--- config.mk ---
export PLATFORM = asap7
export DESIGN_NAME = alu_seq
export DESIGN_NICKNAME = d
export VERILOG_FILES = /design/src/rtl/alu_seq_pkg.sv /design/src/rtl/alu_seq_shift_mul.sv /design/src/rtl/alu_seq.sv
export SDC_FILE = /design/constraint.sdc
export NUM_CORES = 1
export LEC_CHECK = 0
export BUFFER_PORTS_ARGS = -buffer_cell BUFx2_ASAP7_75t_R
export CORE_MARGIN = 3
export CORE_UTILIZATION = 35
export CORNER = TC
export DETAILED_ROUTE_END_ITERATION = 10
export SYNTH_ARGS = -nofsm -noshare
export SYNTH_HDL_FRONTEND = slang
export SYNTH_SLANG_ARGS = --single-unit
--- constraint.sdc ---
# times in ps, capacitances in fF
create_clock -name i_Clk -period 490 [get_ports i_Clk]
set_input_delay 73.5 -clock i_Clk [delete_from_list [all_inputs] [get_ports i_Clk]]
set_output_delay 73.5 -clock i_Clk [all_outputs]
set_load 5 [all_outputs]
--- src/rtl/alu_seq_pkg.sv ---
// Shared opcode constants, FSM states and engine modes for the sequential ALU.
package alu_seq_pkg;

    localparam logic [3:0] ALUOP_PD1 = 4'h0;
    localparam logic [3:0] ALUOP_PD2 = 4'h1;
    localparam logic [3:0] ALUOP_ADD = 4'h2;
    localparam logic [3:0] ALUOP_ZER = 4'h3;
    localparam logic [3:0] ALUOP_SUB = 4'h4;
    localparam logic [3:0] ALUOP_AND = 4'h5;
    localparam logic [3:0] ALUOP_OR  = 4'h6;
    localparam logic [3:0] ALUOP_XOR = 4'h7;
    localparam logic [3:0] ALUOP_SHL = 4'h8;
    localparam logic [3:0] ALUOP_SHR = 4'h9;
    localparam logic [3:0] ALUOP_MUL = 4'hA;

    typedef enum logic [1:0] {
        ST_IDLE = 2'd0,
        ST_RUN  = 2'd1,
        ST_DONE = 2'd2
    } state_t;

    localparam logic [1:0] ENG_SHL = 2'd0;
    localparam logic [1:0] ENG_SHR = 2'd1;
    localparam logic [1:0] ENG_MUL = 2'd2;

endpackage

--- src/rtl/alu_seq_shift_mul.sv ---
// Serial shift / shift-add multiply engine: one step per cycle, count-zero marks the last step.
// Next-step values are exposed combinationally so the caller can register the final result on that step.
module alu_seq_shift_mul
    import alu_seq_pkg::*;
#(
    parameter int WIDTH = 8,
    parameter int SHW   = $clog2(WIDTH)
) (
    input  logic             clk_i,
    input  logic             rst_i,
    input  logic             load_i,
    input  logic             step_i,
    input  logic [1:0]       mode_i,
    input  logic [SHW-1:0]   cnt_i,
    input  logic [WIDTH-1:0] acc_i,
`ifdef ALU_SEQ_MUL_EN
    input  logic [WIDTH-1:0] mcand_i,
`endif
    output logic             cnt_zero_o,
    output logic [WIDTH-1:0] res_nxt_o,
    output logic             c_nxt_o,
    output logic             of_nxt_o
);

    logic [1:0]         mode_q;
    logic [SHW-1:0]     cnt_q;
    logic [2*WIDTH-1:0] acc_q;
    logic [2*WIDTH-1:0] acc_d;
    logic               c_d;
    logic               hi_nz;
`ifdef ALU_SEQ_MUL_EN
    logic [WIDTH-1:0]   mcand_q;
    logic [WIDTH:0]     psum;
`endif

    always_comb begin
        acc_d = acc_q;
        c_d   = 1'b0;
`ifdef ALU_SEQ_MUL_EN
        psum  = {1'b0, acc_q[2*WIDTH-1:WIDTH]} + (acc_q[0] ? {1'b0, mcand_q} : {(WIDTH+1){1'b0}});
`endif
        case (mode_q)
            ENG_SHL: begin
                acc_d = {acc_q[2*WIDTH-1:WIDTH], acc_q[WIDTH-2:0], 1'b0};
                c_d   = acc_q[WIDTH-1];
            end
            ENG_SHR: begin
                acc_d = {acc_q[2*WIDTH-1:WIDTH], 1'b0, acc_q[WIDTH-1:1]};
                c_d   = acc_q[0];
            end
`ifdef ALU_SEQ_MUL_EN
            // Multiplier sits in the low half and is consumed as the partial product shifts in.
            ENG_MUL: acc_d = {psum, acc_q[WIDTH-1:1]};
`endif
            default: ;
        endcase
    end

    assign hi_nz      = |acc_d[2*WIDTH-1:WIDTH];
    assign cnt_zero_o = (cnt_q == '0);
    assign res_nxt_o  = acc_d[WIDTH-1:0];
    assign c_nxt_o    = (mode_q == ENG_MUL) ? hi_nz : c_d;
    assign of_nxt_o   = (mode_q == ENG_MUL) ? hi_nz : 1'b0;

    always_ff @(posedge clk_i) begin
        if (rst_i) begin
            mode_q  <= ENG_SHL;
            cnt_q   <= '0;
            acc_q   <= '0;
`ifdef ALU_SEQ_MUL_EN
            mcand_q <= '0;
`endif
        end else if (load_i) begin
            mode_q  <= mode_i;
            cnt_q   <= cnt_i;
            acc_q   <= {{WIDTH{1'b0}}, acc_i};
`ifdef ALU_SEQ_MUL_EN
            mcand_q <= mcand_i;
`endif
        end else if (step_i) begin
            acc_q   <= acc_d;
            cnt_q   <= cnt_q - 1'b1;
        end
    end

endmodule

--- src/rtl/alu_seq.sv ---
// Registered ALU with start/done handshake; single-cycle ops done next cycle, shifts take k cycles, MUL WIDTH.
// Start is ignored while busy (no queueing); define ALU_SEQ_MUL_EN to build the serial multiplier.
module alu_seq
    import alu_seq_pkg::*;
#(
    parameter int WIDTH = 8,
    parameter int SHW   = $clog2(WIDTH)
) (
    input  logic             i_Clk,
    input  logic             i_Reset,
    input  logic             i_Start,
    input  logic [3:0]       i_ALUOp,
    input  logic [WIDTH-1:0] i_Data1,
    input  logic [WIDTH-1:0] i_Data2,
    output logic [WIDTH-1:0] o_Result,
    output logic             o_Z,
    output logic             o_S,
    output logic             o_C,
    output logic             o_OF,
    output logic             o_Busy,
    output logic             o_Done,
    output logic             o_Illegal
);

    state_t           state_q;
    logic [WIDTH-1:0] result_q, res_d;
    logic             z_q, s_q, c_q, of_q;
    logic             z_d, s_d, c_d, of_d;
    logic             busy_q, done_q, illegal_q;
    logic             start_ok, multi, illegal_d, upd_zs;
    logic [WIDTH:0]   sum, diff;
    logic [SHW-1:0]   k;
    logic [1:0]       eng_mode;
    logic [SHW-1:0]   eng_cnt;
    logic [WIDTH-1:0] eng_acc;
    logic             eng_last;
    logic [WIDTH-1:0] eng_res;
    logic             eng_c, eng_of;

    always_comb begin
        start_ok  = i_Start && (state_q != ST_RUN);
        k         = i_Data2[SHW-1:0];
        sum       = {1'b0, i_Data1} + {1'b0, i_Data2};
        diff      = {1'b0, i_Data1} - {1'b0, i_Data2};
        res_d     = result_q;
        z_d       = z_q;
        s_d       = s_q;
        c_d       = c_q;
        of_d      = of_q;
        multi     = 1'b0;
        illegal_d = 1'b0;
        upd_zs    = 1'b0;
        eng_mode  = ENG_SHL;
        eng_cnt   = k - 1'b1;
        eng_acc   = i_Data1;
        case (i_ALUOp)
            ALUOP_PD1: res_d = i_Data1;
            ALUOP_PD2: res_d = i_Data2;
            ALUOP_ADD: begin
                res_d  = sum[WIDTH-1:0];
                c_d    = sum[WIDTH];
                of_d   = (i_Data1[WIDTH-1] == i_Data2[WIDTH-1]) && (sum[WIDTH-1] != i_Data1[WIDTH-1]);
                upd_zs = 1'b1;
            end
            ALUOP_ZER: begin
                res_d = '0;
                z_d   = 1'b1;
            end
            ALUOP_SUB: begin
                res_d  = diff[WIDTH-1:0];
                c_d    = diff[WIDTH];
                of_d   = (i_Data1[WIDTH-1] != i_Data2[WIDTH-1]) && (diff[WIDTH-1] != i_Data1[WIDTH-1]);
                upd_zs = 1'b1;
            end
            ALUOP_AND, ALUOP_OR, ALUOP_XOR: begin
                res_d  = (i_ALUOp == ALUOP_AND) ? (i_Data1 & i_Data2) :
                         (i_ALUOp == ALUOP_OR)  ? (i_Data1 | i_Data2) : (i_Data1 ^ i_Data2);
                c_d    = 1'b0;
                of_d   = 1'b0;
                upd_zs = 1'b1;
            end
            ALUOP_SHL, ALUOP_SHR: begin
                eng_mode = (i_ALUOp == ALUOP_SHL) ? ENG_SHL : ENG_SHR;
                // A zero count never enters RUN: it completes like a pass-through.
                if (k == '0) begin
                    res_d  = i_Data1;
                    c_d    = 1'b0;
                    of_d   = 1'b0;
                    upd_zs = 1'b1;
                end else begin
                    multi = 1'b1;
                end
            end
`ifdef ALU_SEQ_MUL_EN
            ALUOP_MUL: begin
                eng_mode = ENG_MUL;
                eng_cnt  = SHW'(WIDTH - 1);
                eng_acc  = i_Data2;
                multi    = 1'b1;
            end
`endif
            default: illegal_d = 1'b1;
        endcase
        if (upd_zs) begin
            z_d = (res_d == '0);
            s_d = res_d[WIDTH-1];
        end
    end

    alu_seq_shift_mul #(
        .WIDTH (WIDTH),
        .SHW   (SHW)
    ) u_engine (
        .clk_i      (i_Clk),
        .rst_i      (i_Reset),
        .load_i     (start_ok && multi),
        .step_i     (state_q == ST_RUN),
        .mode_i     (eng_mode),
        .cnt_i      (eng_cnt),
        .acc_i      (eng_acc),
`ifdef ALU_SEQ_MUL_EN
        .mcand_i    (i_Data1),
`endif
        .cnt_zero_o (eng_last),
        .res_nxt_o  (eng_res),
        .c_nxt_o    (eng_c),
        .of_nxt_o   (eng_of)
    );

    always_ff @(posedge i_Clk) begin
        if (i_Reset) begin
            state_q   <= ST_IDLE;
            result_q  <= '0;
            z_q       <= 1'b0;
            s_q       <= 1'b0;
            c_q       <= 1'b0;
            of_q      <= 1'b0;
            busy_q    <= 1'b0;
            done_q    <= 1'b0;
            illegal_q <= 1'b0;
        end else begin
            done_q    <= 1'b0;
            illegal_q <= 1'b0;
            case (state_q)
                ST_IDLE, ST_DONE: begin
                    if (start_ok && multi) begin
                        state_q <= ST_RUN;
                        busy_q  <= 1'b1;
                    end else if (start_ok) begin
                        state_q   <= ST_DONE;
                        done_q    <= 1'b1;
                        illegal_q <= illegal_d;
                        result_q  <= res_d;
                        z_q       <= z_d;
                        s_q       <= s_d;
                        c_q       <= c_d;
                        of_q      <= of_d;
                    end else begin
                        state_q <= ST_IDLE;
                    end
                end
                ST_RUN: begin
                    if (eng_last) begin
                        state_q  <= ST_DONE;
                        busy_q   <= 1'b0;
                        done_q   <= 1'b1;
                        result_q <= eng_res;
                        z_q      <= (eng_res == '0);
                        s_q      <= eng_res[WIDTH-1];
                        c_q      <= eng_c;
                        of_q     <= eng_of;
                    end
                end
                default: state_q <= ST_IDLE;
            endcase
        end
    end

    assign o_Result  = result_q;
    assign o_Z       = z_q;
    assign o_S       = s_q;
    assign o_C       = c_q;
    assign o_OF      = of_q;
    assign o_Busy    = busy_q;
    assign o_Done    = done_q;
    assign o_Illegal = illegal_q;

endmodule

==> results of run 1 <==
==> sequential cells by signal, summed over array words and instances, names as in the netlist <==
signal	flops
o_Result	8
u_engine.acc_q	8
u_engine.cnt_q	3
state_q	2
o_Busy	1
o_C	1
o_Done	1
o_Illegal	1
o_OF	1
o_S	1
o_Z	1
u_engine.mode_q	1
==> worst register-to-register path, stage delays in order (launching register included) <==
cell and delay [ps]:
DFFHQNx1 66, AND2x2 32, INVx1 13, OA33x2 54
AO21x2 45, AOI21x1 18, AND4x1 34, AND5x1 41
AO32x1 25
==> cells in the mapped netlist (all sizes together) <==
master / number / area (sq um)
AOI22: 5 / 0.729
NAND3: 2 / 0.321
OA222: 2 / 0.350
XOR2: 2 / 0.321
INV: 54 / 2.36
AOI211: 8 / 1.40
OAI21: 5 / 0.583
OA33: 1 / 0.146
AND3: 27 / 2.36
NAND2: 21 / 1.84
AO32: 8 / 0.933
DFFHQN: 29 / 8.46
NOR3: 3 / 0.481
AND2: 31 / 2.71
OA211: 29 / 3.38
AOI221: 1 / 0.204
AND4: 2 / 0.204
AO22: 8 / 1.05
AO33: 2 / 0.292
OR3: 14 / 1.22
OR4: 6 / 0.627
AO221: 7 / 1.02
BUF: 33 / 2.70
OA21: 24 / 2.45
OR2: 6 / 0.525
AO21: 40 / 3.51
OAI22: 1 / 0.146
AOI21: 6 / 0.700
XNOR2: 14 / 2.25
AO222: 1 / 0.175
MAJ: 8 / 1.05
FA: 3 / 0.612
AND5: 2 / 0.233
NOR2: 14 / 1.22
==> report_power, final <==
group          internal, mW  switching, mW
Sequential           0.0754        0.00253
Clock                0.0557         0.0265
Combinational        0.0473         0.0495
==> cell families (layout without fill, tap and decap cells) <==
logic type	count (synthesis)	count (layout)
and+or+nand+nor	128	128
buffers and inverters	87	120
adders and majority gates	11	11
AOI/OAI and AO/OA	148	148
DFF	29	29
xor gates and xnor gates	16	16
==> worst paths after layout <==
check / slack [ps] / endpoint / depth (start not counted)
max: 43 / o_Z / 14
min reg2reg: 67 / o_C / 2
max reg2reg: 149 / o_Z / 8
min: 50 / o_Illegal / 2
==> cell type report <==
cell class,count,area [sq um]
Inverter,54,2.36
Sequential cell,29,8.46
Timing Repair Buffer,58,4.53
Multi-Input combinational cell,303,33.1
Fill cell,659,75.2
Clock buffer,8,1.36
Tap cell,82,2.39
==> stage by stage <==
step,utilization,setup WS [ps],cells,area (sq um)
after floorplan,-,-7.30,419,46.9
after global placement,0.399,-14.9,526,50.8
after detailed placement,0.399,-19.7,526,50.8
after CTS,0.410,43.5,534,52.2
after global routing,0.410,31.2,534,52.2
final,0.410,42.9,534,52.2
==> layer usage <==
| layer | GRT usage | wire length, um | vias up |
|---|---|---|---|
| M1 | - | - | 1552 |
| M2 | 0.101 | 456 | 2160 |
| M3 | 0.0864 | 548 | 200 |
| M4 | 0.0173 | 127 | 33 |
| M5 | 0.00893 | 28 | 0 |
| M6 | 0 | 0 | 0 |
| M7 | 0 | 0 | - |
==> results.py, run 1 <==
metrics = {
    "critical_path": {
        "startpoint_type": "primary input",
        "cpMaxStageDelayCell": "OR4x2",
        "path_delay_family": "compound AO/OA/AOI/OAI gates",
        "combined_buffer_and_inverter_count_along_the_critical_path": 2,
        "critical_path.startpoint": "i_Data2[1]",
        "timing_worst_setup_path_type": "in -> reg",
        "crit-reg2reg-launch": "u_engine.cnt_q[0]",
        "timing.critical_path.arrival_ps": 489,
        "cp_required_ps": 532,
        "slowest_stage_delay_on_critical_path_ps": 49,
        "crit_fanout": 2,
        "timing.critical_path.to_type": "register",
        "crit_chain": "BUFx2, AO21x1, OA222x2, MAJx2, OA211x2, OR4x2, FAx1, INVx1, AO22x1, OR4x1, AO221x1, AOI21x1, AND5x1, AO32x1",
    },
    "logic_synthesis": {
        "mapped_area_sq_um": 46.6,
        "synth-adder-area-share": 0.0357,
        "synth-simple-area-share": 0.252,
        "synth_sequential_area_ratio": 0.182,
        "xor_and_xnor_fraction_of_the_mapped_netlist_area": 0.0551,
        "synth_compound_gate_area_share": 0.367,
        "postSynthAreaPerCell_sq_um": 0.111,
        "ys_types": 39,
        "yosysWarningCount": 1,
        "syn_inst": 419,
        "synth_comb_area_leader": "compound AO/OA/AOI/OAI gates",
        "synth_fp_nets": 445,
        "postSynthRegisterBits": 29,
    },
    "layout": {
        "fin_nets": 477,
        "antenna_cells_inserted": 0,
        "most-common-layout-cells": "54 x INVx1, 39 x AO21x1, 37 x BUFx2",
        "layout-area-overhead-vs-synth_pct": 12.0,
        "final_layout_size_suffix_gt1_frac": 0.416,
        "final_common_cell": "INVx1",
    },
    "die": {
        "num_rows": 41,
        "die_x_um": 17.5,
        "core_region_area_sq_um": 127,
        "initial_core_util": 0.366,
        "die_y_um": 17.5,
        "io_pins": 38,
        "die-area_sq_um": 307,
    },
    "clock_network": {
        "cts_repair_resize_count": 0,
        "cts_tree": "done",
        "postCtsSetupBuffers": 0,
        "clock_sink_count": 29,
        "cts_inserted_buffers": 5,
        "clk_root_buffer_cell": "BUFx4",
        "max-clock-path-buffers": 2,
        "worst_skew_pair.late_latency_ps": 55,
        "post_cts_hold_buffer_count": 0,
        "h-tree-depth": 2,
        "clk_transition_reported_paths_ps": 21,
    },
    "detailed_routing": {
        "drt_wl_total_um": 1160,
        "drt_first_pass_iters": 3,
        "post_drt_via_cell_ratio": 7.39,
        "routedWlPerCell_um": 2.17,
        "drt_iter0_markers": 122,
        "drc": 0,
        "postRouteAntennaNets": 0,
        "route.vias.total": 3945,
    },
    "min_path": {
        "hp-start": "i_Start",
        "hold_path.class": "in -> reg",
    },
    "grt": {
        "globalRouteOverflowTotal": 0,
        "largest_net_degree_at_the_start_of_global_routing": 23,
        "wire_length_of_the_first_global_routing_pass_um": 1770,
        "grt_use_total": 0.0441,
        "grt_pass1_vias": 3439,
    },
    "job": {
        "max_cap_violations": 0,
    },
    "timing": {
        "grt_setup_unrepaired": "false",
        "fin_setup_tns_ps": 0,
        "final-max-slew-violation-count": 0,
        "total_count_of_hold_check_failures_in_the_final_report": 0,
        "fin_worst_hold_slack_ps": 50.2,
        "post-route-period-util": 0.913,
        "fin_worst_skew_ps": 3.52,
        "highest_clock_rate_mhz": 2240,
        "setup_viol": 0,
        "timing_worst_slew_pin_value_ps": 125,
        "remaining_max_slew_budget_at_the_tightest_pin": 0.609,
        "layout_min_cycle_time_ps": 447,
    },
    "pwr": {
        "power_density_nw_per_um2": 4930,
        "leakagePower_nw": 44.9,
        "totalPowerFinal_uw": 257,
        "worst_ir_drop_vdd_v": 0.00279,
    },
    "placed_design": {
        "place.detailed.hpwl_um": 926,
        "gp_routability_congestion": 0.544,
        "count_of_buffers_inserted_at_the_top_level_ports": 37,
    },
    "run_status": {
        "outcome": "finished, final reports clean",
    },
}
(Power assumes the default switching activity.)
==> inputs of run 2 (changes only) <==
RECOVER_POWER = 50   (was unset)
TNS_END_PERCENT = 100   (was unset)
==> run 2 against run 1 <==
- die area unchanged
- critical path depth did not move
- cell count is the same
- global-route usage stayed put
- critical endpoint unchanged
==> results.py, run 2 (same netlist as run 1, synthesis figures left out) <==
metrics = {
    "clock_network": {
        "max-clock-path-buffers": 2,
        "h-tree-depth": 2,
        "clk_transition_reported_paths_ps": 21,
        "clk_root_buffer_cell": "BUFx4",
        "cts_tree": "done",
        "postCtsSetupBuffers": 0,
        "cts_inserted_buffers": 5,
        "clock_sink_count": 29,
        "worst_skew_pair.late_latency_ps": 55,
        "post_cts_hold_buffer_count": 0,
        "cts_repair_resize_count": 0,
    },
    "die": {
        "io_pins": 38,
        "die-area_sq_um": 307,
        "core_region_area_sq_um": 127,
        "die_y_um": 17.5,
        "initial_core_util": 0.366,
        "die_x_um": 17.5,
        "num_rows": 41,
    },
    "critical_path": {
        "timing.critical_path.to_type": "register",
        "cpMaxStageDelayCell": "OR4x2",
        "timing.critical_path.arrival_ps": 489,
        "startpoint_type": "primary input",
        "crit_chain": "BUFx2, AO21x1, OA222x2, MAJx2, OA211x2, OR4x2, FAx1, INVx1, AO22x1, OR4x1, AO221x1, AOI21x1, AND5x1, AO32x1",
        "timing_worst_setup_path_type": "in -> reg",
        "cp_required_ps": 532,
        "crit_fanout": 2,
        "slowest_stage_delay_on_critical_path_ps": 49,
        "rr_worst_depth": 8,
        "slack_of_the_worst_reg_to_reg_path_ps": 150,
    },
    "detailed_routing": {
        "routedWlPerCell_um": 2.17,
        "m4_routed_wirelength_um": 127,
        "postRouteAntennaNets": 0,
        "drt_first_pass_iters": 3,
        "wirelength_m2_um": 456,
        "route.vias.total": 3948,
        "drt_wl_total_um": 1160,
        "drt_iter0_markers": 118,
        "drc": 0,
        "post_drt_via_cell_ratio": 7.39,
        "routed-wl-m3_um": 548,
    },
    "timing": {
        "total_count_of_hold_check_failures_in_the_final_report": 0,
        "fin_worst_skew_ps": 3.52,
        "highest_clock_rate_mhz": 2240,
        "remaining_max_slew_budget_at_the_tightest_pin": 0.609,
        "fin_worst_hold_slack_ps": 50.2,
        "setup_viol": 0,
        "layout_min_cycle_time_ps": 447,
        "post-route-period-util": 0.913,
        "timing_worst_slew_pin_value_ps": 125,
        "final-max-slew-violation-count": 0,
        "grt_setup_unrepaired": "false",
    },
    "job": {
        "max_cap_violations": 0,
    },
    "layout": {
        "final_common_cell": "INVx1",
        "final_layout_size_suffix_gt1_frac": 0.416,
        "layout-area-overhead-vs-synth_pct": 11.9,
        "most-common-layout-cells": "54 x INVx1, 40 x BUFx2, 39 x AO21x1",
        "final_cell_count_no_fill": 534,
        "finish.instance_area_sq_um": 52.1,
        "finish.utilization": 0.409,
        "fin_nets": 477,
        "antenna_cells_inserted": 0,
    },
    "pwr": {
        "worst_ir_drop_vdd_v": 0.00279,
        "leakagePower_nw": 44.8,
        "totalPowerFinal_uw": 257,
        "power_density_nw_per_um2": 4930,
    },
    "min_path": {
        "hold_path.class": "in -> reg",
        "whs_path_depth": 2,
    },
    "placed_design": {
        "gp_routability_congestion": 0.544,
        "count_of_buffers_inserted_at_the_top_level_ports": 37,
        "dpl_cell_area_sq_um": 50.8,
        "placed_cells": 526,
        "place.detailed.hpwl_um": 926,
    },
    "grt": {
        "grt_pass1_vias": 3439,
        "largest_net_degree_at_the_start_of_global_routing": 23,
        "grt_use_total": 0.0441,
        "wire_length_of_the_first_global_routing_pass_um": 1770,
        "globalRouteOverflowTotal": 0,
    },
    "run_status": {
        "outcome": "finished, final reports clean",
    },
}
==> run 2: cell types whose count changed in the layout (fill, tap and decap cells not counted) <==
| cell | change |
|---|---|
| BUFx2 | +3 |
| BUFx3 | -3 |
==> run 2: critical path, delay by kind of cell <==
kind | cells | cell delay (ps)
compound gates | 7 | 197
fa+ha+maj | 2 | 67
buf+inv | 2 | 28
simple gates | 3 | 122
==> run 2: path summary, 6_finish.rpt <==
| check | to | from |
|---|---|---|
| worst max-delay path | o_Z | i_Data2[1] |
| worst min register to register | o_C | o_C |
| worst min-delay path | o_Illegal | i_Start |
| worst max register to register | o_Z | u_engine.cnt_q[0] |
==> run 2: report_power, final <==
group	total (mW)	switching (mW)	internal (mW)
logic	0.0966	0.0495	0.0471
registers	0.0779	0.00253	0.0754
clock network	0.0822	0.0265	0.0557
total	0.257	0.0785	0.178
==> run 2: cell type report <==
| cell class | instances | area, sq um |
|---|---|---|
| multi-input combinational | 303 | 33.1 |
| fill | 662 | 75.2 |
| tap | 82 | 2.39 |
| timing repair buffer | 58 | 4.49 |
| clock buffer | 8 | 1.36 |
| inverter | 54 | 2.36 |
| sequential | 29 | 8.46 |
==> run 2: through the flow <==
step,setup slack (ps),setup TNS (ps)
after floorplan,-7.30,-7.30
after global placement,-14.9,-14.9
after detailed placement,-19.7,-19.7
after CTS,43.5,0
after global routing,31.3,0
final,42.8,0
==> run 2: metal layers <==
metal,part of all wire,track usage,up-vias
M1,-,-,1552
M2,0.39,0.101,2163
M3,0.47,0.0864,200
M4,0.11,0.0173,33
M5,0.024,0.00893,0
M6,0,0,0
M7,0,0,-
==> inputs of run 3 (changes only) <==
REMOVE_ABC_BUFFERS = 1   (was unset)
==> run 3 against run 2 <==
- die area unchanged
- via count increased by 0.10%
- combinational power increased by 0.4%
- critical endpoint unchanged
- highest routed layer unchanged
==> results.py, run 3 (same netlist as run 1, synthesis figures left out) <==
metrics = {
    "layout": {
        "layout-area-overhead-vs-synth_pct": 10.5,
        "final_common_cell": "INVx1",
        "most-common-layout-cells": "54 x INVx1, 40 x BUFx2, 39 x AO21x1",
        "antenna_cells_inserted": 0,
        "multi_input_gate_area_sq_um": 33.1,
        "sequential_cell_area_sq_um": 8.46,
        "final_layout_size_suffix_gt1_frac": 0.415,
        "layout.filler_cells": 681,
        "fin_nets": 476,
        "finish.utilization": 0.404,
        "final_cell_count_no_fill": 533,
    },
    "timing": {
        "grt_setup_unrepaired": "false",
        "total_count_of_hold_check_failures_in_the_final_report": 0,
        "fin_worst_hold_slack_ps": 51.9,
        "setup_viol": 0,
        "timing_worst_slew_pin_value_ps": 119,
        "remaining_max_slew_budget_at_the_tightest_pin": 0.628,
        "layout_min_cycle_time_ps": 455,
        "post-route-worst-setup-slack_ps": 34.9,
        "fin_worst_skew_ps": 4.53,
        "fin_setup_tns_ps": 0,
        "final-max-slew-violation-count": 0,
        "post-route-period-util": 0.929,
        "highest_clock_rate_mhz": 2200,
    },
    "clock_network": {
        "clock_sink_count": 29,
        "postCtsSetupBuffers": 0,
        "post_cts_hold_buffer_count": 0,
        "worst_skew_pair.late_latency_ps": 55,
        "max-clock-path-buffers": 2,
        "clk_transition_reported_paths_ps": 19,
        "cts_tree": "done",
        "h-tree-depth": 2,
        "clk_root_buffer_cell": "BUFx4",
        "cts_inserted_buffers": 5,
        "cts_repair_resize_count": 0,
    },
    "critical_path": {
        "cp_required_ps": 532,
        "crit_fanout": 4,
        "startpoint_type": "primary input",
        "timing_worst_setup_path_type": "in -> reg",
        "timing.critical_path.arrival_ps": 498,
        "timing.critical_path.to_type": "register",
    },
    "placed_design": {
        "placed_cells": 525,
        "gp_routability_congestion": 0.555,
        "place.detailed.hpwl_um": 949,
        "place_ws_ps": -26.4,
        "count_of_buffers_inserted_at_the_top_level_ports": 37,
    },
    "pwr": {
        "power_density_nw_per_um2": 4380,
        "leakagePower_nw": 43.7,
        "worst_ir_drop_vdd_v": 0.00123,
    },
    "grt": {
        "grt_use_total": 0.0452,
        "grt_pass1_vias": 3468,
        "largest_net_degree_at_the_start_of_global_routing": 23,
        "globalRouteOverflowTotal": 0,
        "wire_length_of_the_first_global_routing_pass_um": 1790,
    },
    "detailed_routing": {
        "drt_wl_total_um": 1190,
        "routedWlPerCell_um": 2.23,
        "post_drt_via_cell_ratio": 7.41,
        "postRouteAntennaNets": 0,
        "route.vias.total": 3952,
        "drc": 0,
        "drt_first_pass_iters": 4,
        "drt_iter0_markers": 99,
    },
    "die": {
        "die-area_sq_um": 307,
        "num_rows": 41,
        "die_y_um": 17.5,
        "core_region_area_sq_um": 127,
        "die_x_um": 17.5,
        "io_pins": 38,
        "initial_core_util": 0.366,
    },
    "job": {
        "max_cap_violations": 0,
    },
    "min_path": {
        "hold_path.class": "in -> reg",
    },
    "run_status": {
        "outcome": "finished, final reports clean",
    },
}
==> run 3: cell types whose count changed in the layout (fill, tap and decap cells not counted) <==
cell,before,now
INVx3,0,1
BUFx24,1,0
BUFx4f,0,1
BUFx10,2,0
==> run 3: critical path, stage by stage <==
cell and delay (ps):
BUFx2 20, AO21x1 22, OA222x2 37, MAJx2 31, OA211x2 36, OR4x2 45
FAx1 38, INVx1 11, AO22x1 27, OR4x1 37, AO221x1 38, AOI21x1 15
AND5x1 42, AO32x1 25
==> run 3: power breakdown <==
group          internal, mW  switching, mW  leakage (nW)  total (mW)
clock network        0.0249         0.0254         0.878      0.0503
registers            0.0755        0.00253          6.44      0.0780
logic                0.0469         0.0500          36.4      0.0970
==> run 3: per-layer routing <==
layer,up-vias,wire length (um),GRT usage
M4,35,117,0.0132
M2,2151,456,0.103
M7,-,0,0
M6,0,0,0
M5,0,51,0.0150
M3,216,563,0.0876
M1,1550,-,-
==> run 3: final timing paths <==
check | start | endpoint | slack [ps] | cells past startpoint
setup / recovery | i_Data2[2] | o_Z | 35 | 14
hold / removal | i_Start | o_Illegal | 52 | 2
setup reg to reg | u_engine.cnt_q[0] | o_Z | 153 | 8
hold reg to reg | o_S | o_S | 67 | 2
==> run 3: per-stage QoR <==
stage | instance area [sq um] | total power, mW
after global placement | 50.7 | 0.177
after global routing | 51.5 | 0.232
after detailed placement | 50.7 | 0.178
after CTS | 51.5 | 0.226
after floorplan | 43.9 | 0.151
final | 51.5 | 0.225
==> run 3: cell type report <==
cell class,instances,area share
multi-input combinational,303,0.642
sequential,29,0.164
timing repair buffer,57,0.0859
tap,82,0.0465
inverter,54,0.0459
clock buffer,7,0.0136
clock inverter,1,0.00142
